--- src/rtl/vc_input_demux.sv ---
// vc_input_demux
// Receive-side VC demultiplexer for one router input port. A single link flit
// stream, tagged with its virtual channel, is steered into one of VC small
// FIFOs. Each FIFO head is presented downstream as an independent
// valid/ready plane on packed buses.
//
// Flow control towards the link is combinational on the VC tag and the FIFO
// occupancy only, so the upstream sender can evaluate credit before it
// commits a flit. Flits carrying an out-of-range tag are swallowed, never
// stall the link, and latch a sticky error flag that only reset clears.

module vc_input_demux #(
    parameter int VC          = 4,
    parameter int DATA_WIDTH  = 32,
    parameter int DEPTH       = 4,
    parameter int VC_ID_WIDTH = 2
) (
    input  logic                     clk,
    input  logic                     rst,
    input  logic [DATA_WIDTH-1:0]    data_in,
    input  logic [VC_ID_WIDTH-1:0]   vc_in,
    input  logic                     valid_in,
    output logic                     ready_in,
    output logic [VC*DATA_WIDTH-1:0] data_out_portVC,
    output logic [VC-1:0]            valid_out_portVC,
    input  logic [VC-1:0]            ready_out_portVC,
    output logic [VC-1:0]            vc_full,
    output logic                     vc_error
);

    localparam int                PTR_W    = $clog2(DEPTH);
    localparam int                CNT_W    = PTR_W + 1;
    localparam logic [CNT_W-1:0]  FULL_CNT = CNT_W'(DEPTH);
    localparam logic [PTR_W-1:0]  PTR_ONE  = PTR_W'(1);
    localparam logic [CNT_W-1:0]  CNT_ONE  = CNT_W'(1);
    localparam logic [CNT_W-1:0]  CNT_ZERO = CNT_W'(0);

    // A tag is legal when it names one of the instantiated VCs.
    function automatic logic tag_is_legal(input logic [VC_ID_WIDTH-1:0] tag);
        logic [31:0] tag_ext;
        tag_ext = 32'(tag);
        return (tag_ext < 32'(VC));
    endfunction

    logic            tag_legal_s;
    logic [VC-1:0]   sel_s;
    logic [VC-1:0]   full_s;
    logic [VC-1:0]   nonempty_s;
    logic [VC-1:0]   push_s;
    logic [VC-1:0]   pop_s;
    logic            ready_s;
    logic            error_set_s;
    logic            vc_error_q;
    logic            vc_error_d;

    // Decode the incoming tag and derive link-side flow control and the per-VC push strobes.
    always_comb begin
        sel_s       = '0;
        tag_legal_s = tag_is_legal(vc_in);
        for (int i = 0; i < VC; i++) begin
            sel_s[i] = (vc_in == VC_ID_WIDTH'(i));
        end
        if (tag_legal_s) begin
            // A pop on the selected VC this cycle does not free room for the push:
            // readiness is taken from the registered occupancy only.
            ready_s = ~|(sel_s & full_s);
        end else begin
            // Illegal tags are always accepted so a bad sender cannot wedge the link.
            ready_s = 1'b1;
        end
        push_s      = {VC{valid_in & tag_legal_s}} & sel_s & ~full_s;
        error_set_s = valid_in & ~tag_legal_s;
    end

    // Sticky error flag accumulates every illegal-tag flit until reset.
    always_comb begin
        vc_error_d = vc_error_q;
        if (error_set_s) begin
            vc_error_d = 1'b1;
        end else begin
            vc_error_d = vc_error_q;
        end
    end

    // Sticky error register; only the asynchronous reset clears it.
    always_ff @(posedge clk or posedge rst) begin
        if (rst) begin
            vc_error_q <= 1'b0;
        end else begin
            vc_error_q <= vc_error_d;
        end
    end

    for (genvar g = 0; g < VC; g++) begin : g_vc
        logic [PTR_W-1:0]      wr_ptr_q;
        logic [PTR_W-1:0]      wr_ptr_d;
        logic [PTR_W-1:0]      rd_ptr_q;
        logic [PTR_W-1:0]      rd_ptr_d;
        logic [CNT_W-1:0]      count_q;
        logic [CNT_W-1:0]      count_d;
        logic [DATA_WIDTH-1:0] mem_q [DEPTH];
        logic [DATA_WIDTH-1:0] head_s;

        // Occupancy flags and the downstream pop strobe (pops while empty are ignored).
        always_comb begin
            nonempty_s[g] = (count_q != CNT_ZERO);
            full_s[g]     = (count_q == FULL_CNT);
            pop_s[g]      = nonempty_s[g] & ready_out_portVC[g];
        end

        // Pointer and occupancy next-state; simultaneous push and pop leaves the count unchanged.
        always_comb begin
            wr_ptr_d = wr_ptr_q;
            rd_ptr_d = rd_ptr_q;
            count_d  = count_q;
            if (push_s[g]) begin
                wr_ptr_d = wr_ptr_q + PTR_ONE;
            end else begin
                wr_ptr_d = wr_ptr_q;
            end
            if (pop_s[g]) begin
                rd_ptr_d = rd_ptr_q + PTR_ONE;
            end else begin
                rd_ptr_d = rd_ptr_q;
            end
            case ({push_s[g], pop_s[g]})
                2'b10:   count_d = count_q + CNT_ONE;
                2'b01:   count_d = count_q - CNT_ONE;
                default: count_d = count_q;
            endcase
        end

        // Pointer and occupancy registers; reset drops every buffered flit.
        always_ff @(posedge clk or posedge rst) begin
            if (rst) begin
                wr_ptr_q <= '0;
                rd_ptr_q <= '0;
                count_q  <= '0;
            end else begin
                wr_ptr_q <= wr_ptr_d;
                rd_ptr_q <= rd_ptr_d;
                count_q  <= count_d;
            end
        end

        // Flit storage; contents are don't-care while the slot is not occupied, so no reset.
        always_ff @(posedge clk) begin
            if (push_s[g]) begin
                mem_q[wr_ptr_q] <= data_in;
            end
        end

        // Head flit is forced to zero while empty so stale storage never leaks downstream.
        always_comb begin
            if (nonempty_s[g]) begin
                head_s = mem_q[rd_ptr_q];
            end else begin
                head_s = '0;
            end
        end

        assign data_out_portVC[g*DATA_WIDTH +: DATA_WIDTH] = head_s;
    end

    assign ready_in         = ready_s;
    assign valid_out_portVC = nonempty_s;
    assign vc_full          = full_s;
    assign vc_error         = vc_error_q;

endmodule

--- config.mk ---
export PLATFORM = ihp-sg13g2
export DESIGN_NAME = vc_input_demux
export DESIGN_NICKNAME = d
export VERILOG_FILES = /design/src/rtl/vc_input_demux.sv
export SDC_FILE = /design/constraint.sdc
export NUM_CORES = 1
export LEC_CHECK = 0
export BUFFER_PORTS_ARGS = -buffer_cell sg13g2_buf_2
export CAP_MARGIN = 20
export CORE_MARGIN = 20
export CORE_UTILIZATION = 54
export DETAILED_ROUTE_END_ITERATION = 12
export PLACE_DENSITY = 0.78
export SKIP_CTS_REPAIR_TIMING = 1
export SLEW_MARGIN = 20
export SYNTH_ARGS = -nofsm -noshare
export SYNTH_HDL_FRONTEND = slang
export SYNTH_SLANG_ARGS = --single-unit
--- constraint.sdc ---
create_clock -name clk -period 1.1 [get_ports clk]
set_input_delay 0.11 -clock clk [delete_from_list [all_inputs] [get_ports clk]]
set_output_delay 0.11 -clock clk [all_outputs]
set_load 0.01 [all_outputs]
==> impl_metrics.toml, run 1 <==
[clock_network]
cts_num_sinks = 540
cts.htree.levels = 4
clockBufferDepth = 3
cts_made_buffers = 85
clock_latency_ps = 320
root_buffer = "buf_16"
cts_tree = "built"
path_clk_slew_ps = 30

[worst_setup_path]
start_kind = "flop"
cp-startpoint = "g_vc[0].count_q[1]$_DFFE_PP0P_"
rr_startpoint = "g_vc[1].count_q[1]$_DFFE_PP0P_"
ff2ff_setup_slack_ps = -110
crit_fanout = 8
r2r_cells = 9
end_kind = "output port"
r2r_end = "g_vc[1].mem_q[0][27]$_DFFE_PP_"
cp.arrival_ps = 1230
cp_data_required_time_ps = 990
worstSetupPathType = "flop to output port"
crit_end = "data_out_portVC[24]"

[floorplan]
initial_core_util = 0.550
ios = 179
dieArea_mm2 = 0.111
die-height_um = 333
coreArea_mm2 = 0.0840
die_w_um = 333
nWellTaps = 0
rows = 76

[hold_path]
hp-class = "primary input to flop"
worstHoldStart = "data_in[16]"

[detailed_routing]
drt_wl_total_um = 91000
wl_per_cell_um = 34.7
vias_per_cell = 5.86
ant_nets = 0
first_pass_iters = 4
vias = 15400
drt_first_iter_violations = 717
drc = 0

[sta]
drv_fanout = 1
maxSlewViolCount = 0
fin_ws_ps = -235
hold_viol = 0
setup_viol = 214
slew_headroom = 0.898
holdWs_ps = 41.1
fmax_ghz = 0.749
finClkSkew_ps = 6.13
period_minus_slack_ps = 1340
fin_crit_sh = 1.21
rsz0062_at_grt = "yes"
tightest_slew_ps = 257
setup_tns_ps = -26040

[global_routing]
grt_pass1_vias = 16800
grt_pass1_wl_um = 131000
grt_usage = 0.101
metal4_usage = 0.00183
gr-total-overflow = 0
grt_use_metal3 = 0.157
antenna_found_initial = 0
grt_max_degree = 17
gr-usage-metal2 = 0.257
top_usage_layer = "Metal2"

[yosys]
ys_warn_count = 1
synth_comb_area_leader = "multiplexers"
syn-cell-area_mm2 = 0.0462
synth_cells = 1662
ys_ff_latch = 540
synthMuxAreaShare = 0.308
yosys.area_share.xor_xnor = 0.00597
synthDistinctLibCells = 36
yosysSeqAreaShare = 0.572
synth-simple-area-share = 0.0435
synth_compound_area_frac = 0.00604
postSynthAreaPerCell_um2 = 27.8
synthFlopType = "dfrbpq_1"

[cells_and_area]
drive_above_1_share = 0.226
synthToLayoutAreaGrowth_pct = 30.6
finish.utilization = 0.719
nNetsFinal = 2657
stdcell_count = 2627
n_antenna_cell = 0

[status]
status = "complete, but fails checks"
violations = "fanout limit, setup timing"

[power_and_ir_drop]
p_leak_nw = 2110
powerDensity_mw_per_mm2 = 1520
power_mw = 91.6
peakVddDrop_uv = 35500

[job]
drv_cap = 0

[placed_design]
hpwl_um = 65500
io_buffers = 177
gp_congestion = 0.507
place_inst = 2431
-- Yosys cell counts (16+ instances only) --
cell type / count / area [µm²]
mux2_1: 514 / 9330
nor2b_1: 34 / 308
nand2_1: 17 / 123
xnor2_1: 17 / 247
dfrbpq_1: 540 / 26500
buf_1: 103 / 748
buf_8: 32 / 755
buf_16: 16 / 726
and2_1: 100 / 907
buf_2: 30 / 272
buf_4: 25 / 363
mux4_1: 129 / 4920
-- flip-flops by register name, summed over array words and instances (netlist names) --
register       count
g_vc.count_q      12
g_vc.mem_q       512
g_vc.rd_ptr_q      8
g_vc.wr_ptr_q      8
-- metal layers --
layer	up-vias	wire, µm
Metal1	7912	-
Metal2	7304	51800
Metal4	2	1630
Metal5	-	2
Metal3	169	37600
-- area by class of cell --
| cell class | instances | area, µm² |
|---|---|---|
| flip-flops and latches | 540 | 26500 |
| clock buffers | 97 | 4400 |
| fillers | 3099 | 23600 |
| tie cells | 513 | 3720 |
| inverters | 15 | 103 |
| repair buffers | 562 | 8690 |
| multi-input cells | 899 | 17000 |
| clock inverters | 1 | 10.9 |
-- power breakdown --
group | internal (mW) | total, mW | switching [mW]
logic | 19.0 | 29.3 | 10.4
registers | 39.7 | 43.4 | 3.65
clock network | 12.8 | 18.9 | 6.07
total | 71.5 | 91.6 | 20.1
-- critical path, stage by stage (launching register included) --
cell and delay (ps):
dfrbpq_1 170, buf_2 80, or3_2 270, buf_8 120
buf_16 80, and2_1 90, buf_2 90
-- through the flow --
| stage | instance area (µm²) | setup WS [ps] |
|---|---|---|
| 2_1_floorplan | 49900 | 38.3 |
| 3_3_place_gp | 52800 | -156 |
| 3_5_place_dp | 52800 | -137 |
| 4_1_cts | 57200 | -381 |
| 5_1_grt | 60400 | -327 |
| 6_report | 60400 | -235 |
-- layout by cell type, fill, tap and decap left out, types with 17 or more instances in the layout --
master and instances:
tiehi 512, buf_4 34, and2_1 74, dfrbpq_1 527, buf_8 118, and2_2 26, buf_16 148, nor2b_2 27
mux2_1 514, buf_1 147, xnor2_1 17, mux4_1 129, buf_2 197
-- cells by family after synthesis --
logic type,Yosys count
compound gates,27
xor+xnor,19
buf+inv,221
flops,540
mux,643
other cells,2
simple gates,210
-- worst min-delay path by stage --
stage	endpoint	slack, ps	depth (start not counted)
CTS	g_vc[0].mem_q[3][11]$_DFFE_PP_	-80	2
detailed placement	g_vc[0].wr_ptr_q[1]$_DFFE_PP0P_	310	1
global placement	g_vc[0].wr_ptr_q[1]$_DFFE_PP0P_	300	1
global route	g_vc[3].mem_q[3][19]$_DFFE_PP_	2	2
finish	g_vc[1].mem_q[0][16]$_DFFE_PP_	40	2
floorplan	g_vc[3].wr_ptr_q[0]$_DFFE_PP0P_	280	1
No activity file was read; power rests on OpenSTA's default activity.
==> run 2, diff against run 1 <==
- TNS_END_PERCENT: unset -> 10
==> run 2 against run 1 <==
  * The run still ends with fanout limit, setup timing unresolved
  * Clock power hardly changed
  * Count of clock-buffer cells in the layout stayed put
  * First-iteration DRC count is 0.70% lower
  * Sequential cell count stayed put
  * Routed wire length is 2.4% lower
  * Combinational power is 4% lower
  * Via count is 1.3% lower
  * Maximum frequency is 0.23% higher
  * Total power is 1.4% lower
  * Critical endpoint unchanged
  * Largest power group unchanged
==> impl_metrics.toml, run 2 (same netlist as run 1, synthesis figures left out) <==
[clock_network]
clockBufferDepth = 3
path_clk_slew_ps = 20
root_buffer = "buf_16"
cts_made_buffers = 85
cts_tree = "built"
cts.htree.levels = 4
clock_latency_ps = 320
cts_num_sinks = 540

[placed_design]
gp_congestion = 0.507
place_inst = 2431
io_buffers = 177
hpwl_um = 65500

[sta]
hold_viol = 0
fin_ws_ps = -232
fin_crit_sh = 1.21
period_minus_slack_ps = 1330
drv_fanout = 1
slew_headroom = 0.898
fmax_ghz = 0.751
maxSlewViolCount = 0
setup_viol = 183
rsz0062_at_grt = "yes"
finClkSkew_ps = 6.84
tightest_slew_ps = 256

[cells_and_area]
reg_top3 = "g_vc.mem_q x512, g_vc.count_q x12"
largest_register_ff_count = 512
stdcell_count = 2591
final_cell_mix = "dfrbpq_1, mux2_1, tiehi"
regMostFlops = "g_vc.mem_q"
drive_above_1_share = 0.212
fillers = 3235
nNetsFinal = 2621
final_common_cell = "dfrbpq_1"
n_antenna_cell = 0
synthToLayoutAreaGrowth_pct = 27.8

[power_and_ir_drop]
powerDensity_mw_per_mm2 = 1530
power_mw = 90.2
peakVddDrop_uv = 33600
p_leak_nw = 2150

[floorplan]
nWellTaps = 0
ios = 179
rows = 76
die_w_um = 333
dieArea_mm2 = 0.111
die-height_um = 333
coreArea_mm2 = 0.0840
initial_core_util = 0.550

[global_routing]
gr-total-overflow = 0
grt_max_degree = 17
grt_pass1_vias = 16800
antenna_found_initial = 0
grt_usage = 0.101
grt_pass1_wl_um = 131000

[worst_setup_path]
cp-startpoint = "g_vc[0].count_q[1]$_DFFE_PP0P_"
rr_startpoint = "g_vc[3].count_q[1]$_DFFE_PP0P_"
crit_fanout = 8
start_kind = "flop"
worstSetupPathType = "flop to output port"
end_kind = "output port"
cp_data_required_time_ps = 990
cp.arrival_ps = 1220

[detailed_routing]
drt_wl_total_um = 88800
first_pass_iters = 4
drc = 0
vias_per_cell = 5.86
wl_per_cell_um = 34.3
wl_metal3_um = 37300
drt_first_iter_violations = 712
wl_metal4_um = 1250
ant_nets = 0
vias = 15200
metal2Wirelength_um = 50300

[hold_path]
hp-class = "primary input to flop"
worstHoldStart = "data_in[16]"

[status]
status = "complete, but fails checks"
violations = "fanout limit, setup timing"

[job]
drv_cap = 0
[run 2: routing by layer]
layer,global-route usage,vias to the layer above,part of all wire
Metal1,-,7844,-
Metal2,0.257,7158,0.57
Metal3,0.157,181,0.42
Metal4,0.00183,0,0.014
Metal5,0,-,0
[run 2: where the power goes]
group	switching (mW)	internal [mW]	total, mW
combinational	10.1	18.0	28.1
clock	6.05	12.8	18.8
sequential	3.58	39.7	43.3
total	19.8	70.5	90.2
[run 2: through the flow]
stage          instance area, µm²  setup TNS (ps)  utilization  hold slack (ps)  setup WS [ps]
2_1_floorplan               49900               0            -              284           38.3
3_3_place_gp                52800          -30670        0.629              296           -156
3_5_place_dp                52800          -33120        0.629              307           -137
4_1_cts                     57200          -41840        0.681            -79.1           -381
5_1_grt                     59100          -43370        0.703             1.48           -317
6_report                    59100          -23300        0.703             38.6           -232
[run 2: worst max-delay path, cell delays in order (launching register included)]
cell	delay, ps
dfrbpq_1	170
buf_2	80
or3_2	270
buf_8	120
buf_16	80
and2_1	90
buf_2	90
[run 2: layout make-up]
class	count	area, µm²	share of cell area
clock buffer	97	4400	0.0745
inverter	15	87.1	0.00147
timing repair buffer	526	7410	0.125
sequential	540	26500	0.448
clock inverter	1	10.9	0.000184
tie	513	3720	0.0630
multi-input combinational	899	17000	0.287
[run 2: worst paths after layout]
path / cells past startpoint / end / slack [ps]
max: 6 / data_out_portVC[24] / -230
min: 2 / g_vc[1].mem_q[0][16]$_DFFE_PP_ / 40
max reg2reg: 8 / g_vc[3].mem_q[3][16]$_DFFE_PP_ / -40
min reg2reg: 1 / g_vc[0].wr_ptr_q[1]$_DFFE_PP0P_ / 310
max in group asynchronous: 3 / g_vc[1].rd_ptr_q[1]$_DFFE_PP0P_ / 620
min in group asynchronous: 2 / g_vc[2].count_q[0]$_DFFE_PP0P_ / 210
==> run 3, diff against run 2 <==
- BUFFER_PORTS_ARGS: -buffer_cell sg13g2_buf_2 -> -buffer_cell sg13g2_buf_4
==> run 3 against run 2 <==
  * The run still ends with fanout limit, setup timing unresolved
  * Hold slack gained 79 ps
  * Combinational power rose by 3%
  * Non-clock buffer count shrank 13
  * Sequential power about the same
  * Clock power about the same
  * Largest power group unchanged
==> impl_metrics.toml, run 3 (same netlist as run 1, synthesis figures left out) <==
[job]
drv_cap = 0

[detailed_routing]
first_pass_iters = 4
vias_per_cell = 5.85
vias = 15100
ant_nets = 0
wl_per_cell_um = 33.8
drt_wl_total_um = 87200
drc = 0
drt_first_iter_violations = 588

[floorplan]
coreArea_mm2 = 0.0840
ios = 179
die-height_um = 333
initial_core_util = 0.550
rows = 76
nWellTaps = 0
dieArea_mm2 = 0.111
die_w_um = 333

[sta]
setup_viol = 194
tightest_slew_ps = 242
fmax_ghz = 0.749
fin_crit_sh = 1.21
rsz0062_at_grt = "yes"
fin_ws_ps = -235
maxSlewViolCount = 0
drv_fanout = 1
finClkSkew_ps = 8.15
hold_viol = 0
slew_headroom = 0.904
period_minus_slack_ps = 1330

[placed_design]
gp_congestion = 0.496
hpwl_um = 64200
dpl-instance-area_mm2 = 0.0536
place_inst = 2421
io_buffers = 177

[status]
status = "complete, but fails checks"
violations = "fanout limit, setup timing"

[cells_and_area]
nNetsFinal = 2608
synthToLayoutAreaGrowth_pct = 30.0
drive_above_1_share = 0.218
largest_register_ff_count = 512
final_common_cell = "dfrbpq_1"
regMostFlops = "g_vc.mem_q"
stdcell_count = 2578
fin_area_mm2 = 0.0601
n_antenna_cell = 0
final_cell_mix = "dfrbpq_1, mux2_1, tiehi"
reg_top3 = "g_vc.mem_q x512, g_vc.count_q x12"

[global_routing]
grt_pass1_vias = 16500
gr-total-overflow = 0
grt_max_degree = 17
grt_pass1_wl_um = 128000
grt_usage = 0.0992
antenna_found_initial = 0

[clock_network]
clock_latency_ps = 320
cts.htree.levels = 4
cts_tree = "built"
cts_made_buffers = 85
clockBufferDepth = 3
path_clk_slew_ps = 20
cts_num_sinks = 540
root_buffer = "buf_16"

[worst_setup_path]
worstSetupPathType = "flop to output port"
end_kind = "output port"
max_stage_delay_ps = 270
crit_fanout = 8
start_kind = "flop"
cp.arrival_ps = 1220
crit_slowest_cell = "mux4_1"
crit_chain = "buf_8 -> buf_16 -> mux4_1 -> and2_2 -> buf_4"
r2r_cells = 7
cp_data_required_time_ps = 990

[hold_path]
hp-class = "primary input to async pin"

[power_and_ir_drop]
p_leak_nw = 2100
peakVddDrop_uv = 29000
powerDensity_mw_per_mm2 = 1520
==> run 3: changes by cell type in the layout (fill, tap and decap cells not counted), sizes merged <==
cell / change
buf: -24
dlygate4sd3: +11
==> run 3: per-stage QoR <==
stage               total power [mW]   util  hold slack (ps)  setup TNS [ps]  setup WS, ps
floorplan                       58.9      -              284               0          38.3
global placement                68.9  0.638              295           -8860         -72.5
detailed placement              69.7  0.638              301          -12480          -114
CTS                             88.8  0.691            -75.0          -43770          -402
global route                    94.5  0.716             80.5          -42650          -338
finish                          91.2  0.716              118          -21770          -235
==> run 3: layout make-up <==
class | instances | area [µm²]
Multi-Input combinational cell | 899 | 17000
Clock buffer | 97 | 4400
Inverter | 15 | 90.7
Fill cell | 3196 | 23900
Timing Repair Buffer | 513 | 8430
Tie cell | 513 | 3720
Sequential cell | 540 | 26500
Clock inverter | 1 | 10.9
==> run 3: where the power goes <==
group,switching [mW],internal [mW]
Combinational,9.96,19.0
Sequential,3.57,39.7
Clock,6.07,12.8
==> run 3: path summary, 6_finish.rpt <==
kind | start | endpoint | slack [ps]
setup / recovery | g_vc[3].rd_ptr_q[0]$_DFFE_PP0P_ | data_out_portVC[123] | -230
hold / removal | rst | g_vc[2].count_q[2]$_DFFE_PP0P_ | 120
setup reg to reg | g_vc[2].count_q[2]$_DFFE_PP0P_ | g_vc[2].mem_q[0][2]$_DFFE_PP_ | -80
hold reg to reg | g_vc[0].wr_ptr_q[1]$_DFFE_PP0P_ | g_vc[0].wr_ptr_q[1]$_DFFE_PP0P_ | 310
max in group asynchronous | rst | g_vc[0].wr_ptr_q[1]$_DFFE_PP0P_ | 680
min in group clk | vc_in[0] | g_vc[3].wr_ptr_q[1]$_DFFE_PP0P_ | 120
==> run 3: worst max-delay path, delay by kind of cell, from the launching register on <==
| kind | cells | cell delay (ps) |
|---|---|---|
| flops | 1 | 220 |
| mux | 1 | 270 |
| buf+inv | 3 | 280 |
| simple gates | 1 | 120 |
==> run 3: routing by layer <==
layer / track usage / vias up / wire length, µm
Metal4: 0.00122 / 0 / 1880
Metal3: 0.152 / 219 / 36100
Metal5: 0 / - / 0
Metal2: 0.254 / 7049 / 49300
Metal1: - / 7826 / -
